===== src/rtl/integrator_mc_pkg.sv =====
// Shared constants and signed-range helpers for the multi-channel integrator.
package integrator_mc_pkg;

    localparam int LEAK_SH_W = 5;

    function automatic longint smax(input int w);
        return (longint'(1) <<< (w - 1)) - 1;
    endfunction

    function automatic longint smin(input int w);
        return -(longint'(1) <<< (w - 1));
    endfunction

endpackage


===== src/rtl/integ_sat_add.sv =====
// Saturating y = a + b - c on W-bit signed operands, with overflow flag.
module integ_sat_add
    import integrator_mc_pkg::*;
#(
    parameter int W = 28
) (
    input  logic signed [W-1:0] a,
    input  logic signed [W-1:0] b,
    input  logic signed [W-1:0] c,
    output logic signed [W-1:0] y,
    output logic                ovf
);

    localparam logic signed [W+1:0] MAX = (W+2)'(smax(W));
    localparam logic signed [W+1:0] MIN = (W+2)'(smin(W));

    logic signed [W+1:0] sum;

    // Two guard bits hold a + b - c exactly before clipping.
    always_comb begin
        sum = $signed({{2{a[W-1]}}, a}) + $signed({{2{b[W-1]}}, b})
            - $signed({{2{c[W-1]}}, c});
        ovf = 1'b0;
        y   = sum[W-1:0];
        if (sum > MAX) begin
            y   = MAX[W-1:0];
            ovf = 1'b1;
        end else if (sum < MIN) begin
            y   = MIN[W-1:0];
            ovf = 1'b1;
        end
    end

endmodule


===== src/rtl/integrator_mc.sv =====
// Multi-channel saturating leaky integrator, one-cycle latency.
// Leak shifter is built only when INTEGRATOR_MC_LEAK_EN is defined.
module integrator_mc
    import integrator_mc_pkg::*;
#(
    parameter int DATA_W = 22,
    parameter int ACC_W  = 28,
    parameter int N_CH   = 4,
    parameter int OUT_SH = 4,
    parameter int CH_W   = (N_CH > 1) ? $clog2(N_CH) : 1
) (
    input  logic                     clk,
    input  logic                     reset,
    input  logic                     in_valid,
    input  logic [CH_W-1:0]          in_ch,
    input  logic signed [DATA_W-1:0] in_data,
    input  logic                     clr,
    input  logic [CH_W-1:0]          clr_ch,
    input  logic [LEAK_SH_W-1:0]     leak_sh,
    output logic                     out_valid,
    output logic [CH_W-1:0]          out_ch,
    output logic signed [DATA_W-1:0] out_data,
    output logic [N_CH-1:0]          sat_flags
);

    localparam logic [CH_W:0]             NCH  = (CH_W+1)'(N_CH);
    localparam logic signed [ACC_W-1:0]   DMAX = ACC_W'(smax(DATA_W));
    localparam logic signed [ACC_W-1:0]   DMIN = ACC_W'(smin(DATA_W));

    logic signed [ACC_W-1:0] acc [N_CH];
    logic [N_CH-1:0]         sat_q;

    logic                    in_ok, clr_ok, same;
    logic signed [ACC_W-1:0] cur, base, sample, leak, nxt, shifted;
    logic signed [DATA_W-1:0] out_next;
    logic                    acc_ovf, out_clip;

    assign in_ok  = in_valid && ({1'b0, in_ch} < NCH);
    assign clr_ok = clr && ({1'b0, clr_ch} < NCH);
    assign same   = in_ok && clr_ok && (clr_ch == in_ch);

    // Mux read keeps out-of-range channel codes from indexing the array.
    always_comb begin
        cur = '0;
        for (int i = 0; i < N_CH; i++)
            if (in_ch == CH_W'(i)) cur = acc[i];
    end

    assign base   = same ? '0 : cur;
    assign sample = {{(ACC_W-DATA_W){in_data[DATA_W-1]}}, in_data};

`ifdef INTEGRATOR_MC_LEAK_EN
    assign leak = (leak_sh != '0) ? (base >>> leak_sh) : '0;
`else
    logic unused_leak_sh;
    assign unused_leak_sh = ^leak_sh;
    assign leak = '0;
`endif

    integ_sat_add #(.W(ACC_W)) u_add (
        .a   (base),
        .b   (sample),
        .c   (leak),
        .y   (nxt),
        .ovf (acc_ovf)
    );

    assign shifted = nxt >>> OUT_SH;

    always_comb begin
        out_clip = 1'b0;
        out_next = shifted[DATA_W-1:0];
        if (shifted > DMAX) begin
            out_next = DMAX[DATA_W-1:0];
            out_clip = 1'b1;
        end else if (shifted < DMIN) begin
            out_next = DMIN[DATA_W-1:0];
            out_clip = 1'b1;
        end
    end

    always_ff @(posedge clk or posedge reset) begin
        if (reset) begin
            for (int i = 0; i < N_CH; i++) acc[i] <= '0;
            sat_q     <= '0;
            out_valid <= 1'b0;
            out_ch    <= '0;
            out_data  <= '0;
        end else begin
            out_valid <= in_ok;
            if (in_ok) begin
                out_ch   <= in_ch;
                out_data <= out_next;
            end
            // A same-channel clear drops the old sticky flag before this sample's clip.
            for (int i = 0; i < N_CH; i++) begin
                if (in_ok && in_ch == CH_W'(i)) begin
                    acc[i]   <= nxt;
                    sat_q[i] <= (sat_q[i] & ~same) | acc_ovf | out_clip;
                end else if (clr_ok && clr_ch == CH_W'(i)) begin
                    acc[i]   <= '0;
                    sat_q[i] <= 1'b0;
                end
            end
        end
    end

    assign sat_flags = sat_q;

endmodule

===== config.mk =====
export PLATFORM = asap7
export DESIGN_NAME = integrator_mc
export DESIGN_NICKNAME = d
export VERILOG_FILES = /design/src/rtl/integrator_mc_pkg.sv /design/src/rtl/integ_sat_add.sv /design/src/rtl/integrator_mc.sv
export SDC_FILE = /design/constraint.sdc
export NUM_CORES = 1
export LEC_CHECK = 0
export BUFFER_PORTS_ARGS = -buffer_cell BUFx4_ASAP7_75t_R
export CAP_MARGIN = 20
export CORE_ASPECT_RATIO = 1.25
export CORE_MARGIN = 1
export CORE_UTILIZATION = 41
export CORNER = BC
export DETAILED_ROUTE_END_ITERATION = 16
export GPL_TIMING_DRIVEN = 1
export SKIP_LAST_GASP = 1
export SYNTH_ARGS = -nofsm -noshare
export SYNTH_HDL_FRONTEND = slang
export SYNTH_SLANG_ARGS = --single-unit

===== constraint.sdc =====
# times in ps, capacitances in fF
create_clock -name clk -period 620 [get_ports clk]
set_input_delay 62 -clock clk [delete_from_list [all_inputs] [get_ports clk]]
set_output_delay 62 -clock clk [all_outputs]
set_load 2 [all_outputs]

# Yosys cells after proc, flatten, opt, wreduce, memory -nomap -nowiden
# Index checks and enable logic that the tools add are counted.
[totals] regBits=141 latch_bits=0 ram_bits=0 rom_bits=0 inputBits=35 output_inout_bits=29 wordCells=81 n_memories=0
[classes] add_sub_neg=1 mul=0 n_div=0 n_lt_le_gt_ge=4 n_eq_ne=7 shifts=0 n_mux=29 n_bitwise=13 n_reduce_logical=16
[op_table] operator="28-bit two-way mux" count=15
[op_table] operator="22-bit two-way mux" count=2
[op_table] operator="30-bit by 28-bit greater-than comparator with 1-bit output (second input constant)" count=1
[op_table] operator="30-bit by 28-bit less-than comparator with 1-bit output (second input constant)" count=1
[op_table] operator="28-bit by 22-bit adder with 29-bit output" count=1
[op_table] operator="24-bit by 22-bit greater-than comparator with 1-bit output (second input constant)" count=1
[op_table] operator="24-bit by 22-bit less-than comparator with 1-bit output (second input constant)" count=1
[op_table] operator="1-bit two-way mux" count=12
[op_table] operator="1-bit logical AND" count=10
[op_table] operator="2-bit equality test (second input constant)" count=4
[op_table] operator="1-bit OR" count=8
[op_table] operator="2-bit nonzero test" count=4
[op_table] operator="1-bit bitwise AND" count=4
[op_table] operator="2-bit by 1-bit equality test with 1-bit output (second input constant)" count=2
[op_table] operator="2-bit logical NOT" count=2
[op_table] operator="2-bit equality test" count=1
[op_table] operator="1-bit inverter" count=1

# Depth between registers and ports, before layout
[logic_depth] ltp_word=15 depth_mapped=20

# By module
# A second synthesis with hierarchy kept.
[hier_totals] hier_cells=1045 hier_area_um2=141.630
[by_module_without_submodules] module="integrator_mc" instances=1 cells_each=698 area_per_inst_um2=103.256 seq_area_each_um2=53.450
[by_module_without_submodules] module="integ_sat_add" instances=1 cells_each=347 area_per_inst_um2=38.375 seq_area_each_um2=0.000

# Worst setup path after synthesis
# No wires, ideal clock.
[synth_path] path_kind="input to register" start="in in_ch[1]" end="reg out_data[4]" setup_ps=14.8 t_arrival_ps=470.1 required_ps=605.2 path_slack_ps=135.1 cell_stages=20 cell_sequence="BUFx6f > XNOR2x2 > NAND3x1 > BUFx2 > BUFx2 > BUFx2 > OA21x2 > FAx1 > AOI21x1 > OAI21x1 > AO33x2 > AO211x2 > AO21x1 > OA211x2 > AO21x1 > BUFx3 > OA21x2 > BUFx3 > NAND2x1 > AO22x1"
[synth_via] elab_chain_len=13
[synth_lines] element="start, declared" line="integrator_mc.sv:15" text="input logic [CH_W-1:0] in_ch,"
[synth_lines] element="2-bit logical NOT" line="integrator_mc.sv:46" text="if (in_ch == CH_W'(i)) cur = acc[i];"
[synth_lines] element="28-bit two-way mux (4 in series)" line="integrator_mc.sv:46"
[synth_lines] element="28-bit two-way mux *" line="integrator_mc.sv:49" text="assign base = same ? '0 : cur;"
[synth_lines] element="28-bit by 22-bit adder with 29-bit output *" line="integ_sat_add.sv:21" text="sum = $signed({{2{a[W-1]}}, a}) + $signed({{2{b[W-1]}}, b})"
[synth_lines] element="30-bit by 28-bit less-than comparator with 1-bit output" line="integ_sat_add.sv:28" text="end else if (sum < MIN) begin"
[synth_lines] element="28-bit two-way mux" line="integ_sat_add.sv:28"
[synth_lines] element="28-bit two-way mux *" line="integ_sat_add.sv:25" text="if (sum > MAX) begin"
[synth_lines] element="24-bit by 22-bit less-than comparator with 1-bit output" line="integrator_mc.sv:76" text="end else if (shifted < DMIN) begin"
[synth_lines] element="22-bit two-way mux" line="integrator_mc.sv:76"
[synth_lines] element="22-bit two-way mux *" line="integrator_mc.sv:73" text="if (shifted > DMAX) begin"
[synth_lines] element="end signal, assigned" line="integrator_mc.sv:93" text="out_data <= out_next;"
[synth_lines] element="end, declared" line="integrator_mc.sv:22" text="output logic signed [DATA_W-1:0] out_data,"
# Every way passes the cells marked *; elsewhere a longest branch is shown, timed or not.
# A chain may end at the register's enable or synchronous reset.

# Worst setup path after layout
[layout_path] start="in in_ch[0]" end="reg out_data[11]"
# The elaborated chain is that of the path after synthesis.

==> report_table.html <==
<table>
<tr><th>Metric</th><th>Value</th></tr>
<tr><th colspan="2">Logic synthesis</th></tr>
<tr><td>Synth area leader</td><td>DFFASRHQNx1_ASAP7_75t_R</td></tr>
<tr><td>Count of cell types in the netlist</td><td>44</td></tr>
<tr><td>Fraction of the yosys area taken by sequential cells</td><td>0.325</td></tr>
<tr><td>Most frequent cell after synthesis</td><td>DFFASRHQNx1_ASAP7_75t_R</td></tr>
<tr><td>Avg Inst Size Synth</td><td>0.141 µm²</td></tr>
<tr><td>Count of state elements after synthesis</td><td>141</td></tr>
<tr><td>Largest cells by area after synthesis</td><td>DFFASRHQNx1_ASAP7_75t_R, OAI22x1_ASAP7_75t_R, NAND2x1_ASAP7_75t_R</td></tr>
<tr><td>Synth async-reset ratio</td><td>1.00</td></tr>
<tr><td>Most common flop cell mapped by yosys</td><td>DFFASRHQNx1_ASAP7_75t_R</td></tr>
<tr><td>Synthesized area</td><td>164 µm²</td></tr>
<tr><td>Warnings from Yosys</td><td>1</td></tr>
<tr><td>Top cell type's share of synthesized area</td><td>0.325</td></tr>
<tr><td>Synthesized instance count</td><td>1163</td></tr>
<tr><td>Leading cell types by count after synthesis</td><td>DFFASRHQNx1_ASAP7_75t_R, OAI22x1_ASAP7_75t_R, INVx1_ASAP7_75t_R</td></tr>
<tr><th colspan="2">Worst setup path</th></tr>
<tr><td>CP Data Required Time</td><td>664 ps</td></tr>
<tr><td>Critical Path Fanout Max</td><td>28</td></tr>
<tr><td>Largest stage delay on the critical path</td><td>50 ps</td></tr>
<tr><td>Crit path DAT</td><td>552 ps</td></tr>
<tr><td>Type of element launching the critical path</td><td>input pin</td></tr>
<tr><td>Chain of cells forming the critical path</td><td>BUFx4, INVx2, OA211x2, OA21x2, AND2x2, FAx1, AOI21x1, NAND3x1, AO33x2, AO211x2, AO21x1, OA21x2, XNOR2x2, AO32x1, BUFx3, NAND2x1, AO22x1</td></tr>
<tr><td>Reg2Reg Launch Point</td><td>acc[0]$_DFFE_PP0P_</td></tr>
<tr><td>Buf+Inv Stages, Crit Path</td><td>3</td></tr>
<tr><td>Cell seen most often among critical-path stages</td><td>OA21x2_ASAP7_75t_R</td></tr>
<tr><td>Origin of the worst setup path</td><td>in_ch[0]</td></tr>
<tr><td>Gate family responsible for the most delay along the worst path</td><td>compound AO/OA/AOI/OAI gates</td></tr>
<tr><td>Cell with the largest stage delay on the worst path</td><td>OA211x2_ASAP7_75t_R</td></tr>
<tr><td>CP Capture Type</td><td>register</td></tr>
<tr><td>Category of the critical setup timing path</td><td>in -&gt; reg</td></tr>
<tr><th colspan="2">STA</th></tr>
<tr><td>PnR worst setup slack</td><td>112 ps</td></tr>
<tr><td>Maximum frequency from static timing analysis</td><td>1970 MHz</td></tr>
<tr><td>Worst slew slack as a fraction of its limit</td><td>0.238</td></tr>
<tr><td>Worst-margin pin slew</td><td>244 ps</td></tr>
<tr><td>Clock skew after layout</td><td>9.39 ps</td></tr>
<tr><td>Post-layout minimum cycle time</td><td>508 ps</td></tr>
<tr><td>Unrepaired setup endpoints after global routing</td><td>no</td></tr>
<tr><td>Count of final max-slew check failures</td><td>0</td></tr>
<tr><td>Post-route setup TNS</td><td>0 ps</td></tr>
<tr><td>Total setup violations reported at the end of the flow</td><td>0</td></tr>
<tr><td>Hold Vio Cnt, Final</td><td>0</td></tr>
<tr><td>Final clock period utilization by the worst path</td><td>0.820</td></tr>
<tr><th colspan="2">Flow run</th></tr>
<tr><td>Number of maximum-capacitance violations</td><td>0</td></tr>
<tr><th colspan="2">Clock tree</th></tr>
<tr><td>Cell at the root of the clock tree</td><td>BUFx8_ASAP7_75t_R</td></tr>
<tr><td>Inserted Clock Buffers</td><td>17</td></tr>
<tr><td>Count of cells resized by post-cts repair</td><td>0</td></tr>
<tr><td>Maximum count of clock buffers along a single path</td><td>2</td></tr>
<tr><td>Hold Buf Count CTS</td><td>0</td></tr>
<tr><td>Post-CTS clock slew at the launch and capture registers of the worst setup and hold paths</td><td>10 ps</td></tr>
<tr><td>Clock sink count</td><td>141</td></tr>
<tr><td>Setup bufs post-CTS</td><td>0</td></tr>
<tr><td>Clock tree from TritonCTS</td><td>built</td></tr>
<tr><td>Worst-skew pair later-pin latency</td><td>64 ps</td></tr>
<tr><td>H-Tree Depth</td><td>4</td></tr>
<tr><th colspan="2">Route</th></tr>
<tr><td>M4 wirelength from detailed routing</td><td>265 µm</td></tr>
<tr><td>DRC violation count after routing</td><td>0</td></tr>
<tr><td>Drt first pass iters</td><td>4</td></tr>
<tr><td>Remaining antenna violation count after routing</td><td>0</td></tr>
<tr><td>M3 Wirelength</td><td>2160 µm</td></tr>
<tr><td>DR vias/cell</td><td>8.07</td></tr>
<tr><td>Via count of the routed design</td><td>11900</td></tr>
<tr><td>Number of design-rule violations left by the first detailed-router iteration</td><td>280</td></tr>
<tr><td>Sum of routed wire length over all layers</td><td>4000 µm</td></tr>
<tr><td>Routed WL per cell</td><td>2.72 µm</td></tr>
<tr><td>M2 routed wirelength after detailed routing</td><td>1500 µm</td></tr>
<tr><th colspan="2">Floorplanning</th></tr>
<tr><td>Die W</td><td>19.9 µm</td></tr>
<tr><td>Total number of placement rows</td><td>82</td></tr>
<tr><td>Initial Util</td><td>0.416</td></tr>
<tr><td>Vertical die dimension</td><td>24.4 µm</td></tr>
<tr><td>DIE AREA</td><td>486 µm²</td></tr>
<tr><td>Count of boundary I/O pins</td><td>64</td></tr>
<tr><td>Core region area</td><td>396 µm²</td></tr>
<tr><th colspan="2">Run status</th></tr>
<tr><td>Outcome</td><td>complete, no violations</td></tr>
<tr><th colspan="2">Power</th></tr>
<tr><td>Areal power density over the cells</td><td>10400 nW/µm²</td></tr>
<tr><td>Combinational cell fraction of total power</td><td>0.459</td></tr>
<tr><td>Net Sw Frac</td><td>0.378</td></tr>
<tr><td>Worst vdd ir</td><td>3.07 mV</td></tr>
<tr><td>Net switching power figure</td><td>0.000713 W</td></tr>
<tr><td>Internal power summed over all cells</td><td>0.00117 W</td></tr>
<tr><td>Leakage</td><td>93.3 nW</td></tr>
<tr><td>Part of the total power dissipated in sequential elements</td><td>0.289</td></tr>
<tr><td>Clock share of power</td><td>0.252</td></tr>
<tr><th colspan="2">Min path</th></tr>
<tr><td>Start point of the worst min-delay path</td><td>in_valid</td></tr>
<tr><td>Path category of the worst min-delay check</td><td>in -&gt; reg</td></tr>
<tr><th colspan="2">Global routing</th></tr>
<tr><td>Vias in the first global route</td><td>10900</td></tr>
<tr><td>Pin count of the biggest net entering global routing</td><td>81</td></tr>
<tr><td>Total routing usage reported by global routing</td><td>0.101</td></tr>
<tr><td>Residual overflow from global routing</td><td>0</td></tr>
<tr><td>Global-route wire length before repair</td><td>6110 µm</td></tr>
<tr><th colspan="2">Final layout</th></tr>
<tr><td>ANT cells</td><td>0</td></tr>
<tr><td>Final-stage net count</td><td>1333</td></tr>
<tr><td>Post-synthesis to final-layout area growth</td><td>10.8%</td></tr>
<tr><td>Ratio of cells with drive above 1 in the final layout</td><td>0.336</td></tr>
<tr><th colspan="2">Place</th></tr>
<tr><td>Count of buffers inserted at the top-level ports</td><td>58</td></tr>
<tr><td>Final HPWL DP</td><td>2770 µm</td></tr>
<tr><td>Pre-CTS setup slack</td><td>59.8 ps</td></tr>
<tr><td>Final Wtd Congestion</td><td>0.619</td></tr>
</table>
## layout make-up
type / count / area (µm²)
clock inverter: 6 / 0.554
inverter: 103 / 4.56
timing repair buffer: 78 / 7.90
multi-input combinational: 815 / 98.2
tap: 164 / 4.78
tie: 141 / 6.17
sequential: 141 / 53.5
fill: 2049 / 213
clock buffer: 26 / 6.69
## metrics by stage
stage | hold WS [ps] | cells | util | instance area (µm²) | power, W
global route | 13.2 | 1474 | 0.461 | 182 | 0.00195
CTS | 7.27 | 1474 | 0.461 | 182 | 0.00189
detailed placement | 37.5 | 1442 | 0.442 | 175 | 0.00142
global placement | 37.5 | 1442 | 0.442 | 175 | 0.00141
floorplan | 36.2 | 1303 | - | 171 | 0.00131
finish | 15.1 | 1474 | 0.461 | 182 | 0.00189
## worst paths after layout
path,end,slack [ps],depth (start not counted)
min in group asynchronous,out_data[4]$_DFFE_PP0P_,20,2
setup reg to reg,out_data[2]$_DFFE_PP0P_,163,16
max in group asynchronous,acc[27]$_DFFE_PP0P_,471,3
setup / recovery,out_data[11]$_DFFE_PP0P_,112,17
hold reg to reg,out_data[14]$_DFFE_PP0P_,38,1
hold / removal,out_valid$_DFF_PP0_,15,1
## logic make-up (layout without fill, tap and decap cells)
family	Yosys count	count (layout)	share of synthesized area
AOI/OAI and AO/OA	436	436	0.356
and+or+nand+nor	318	318	0.183
buffers and inverters	206	213	0.0786
DFF	141	141	0.325
xor gates and xnor gates	47	47	0.0458
adders and majority gates	14	14	0.0116
other	1	141	0.000266
## cells in the final DEF, fill, tap and decap left out, drive strengths merged
master	instances
DFFASRHQN	141
FA	1
OA22	2
OA221	2
XNOR2	43
AO211	26
AOI221	7
OA31	5
INV	109
BUF	104
AOI211	23
AND3	25
AO32	9
AO33	3
NOR3	13
NAND3	9
OA21	77
AO21	47
XOR2	4
OR4	25
TIEHI	141
OA33	5
AO221	7
MAJ	13
AO22	21
OR3	24
NOR2	26
AND4	7
OR5	6
OAI22	122
AND2	62
OR2	25
OA211	58
OAI21	13
AOI21	8
NAND2	95
AND5	1
AOI22	1
## sequential cells by signal, summed over array words and instances (netlist names)
name / count
sat_flags: 4
acc: 112
out_ch: 2
out_valid: 1
out_data: 22
## power groups by stage
stage	clock (W)	sequential (W)	combinational [W]
global route	0.000493	0.000552	0.000905
detailed placement	0	0.000550	0.000866
CTS	0.000480	0.000545	0.000869
global placement	0	0.000549	0.000864
finish	0.000475	0.000545	0.000867
floorplan	0	0.000544	0.000763
## per-layer routing
metal,track usage,vias up,part of all wire
M7,0,-,0
M6,0,0,0
M5,0.0209,0,0.021
M4,0.0193,80,0.066
M3,0.224,515,0.54
M2,0.226,6941,0.37
M1,-,4354,-
Power figures use the tool's default switching activity.
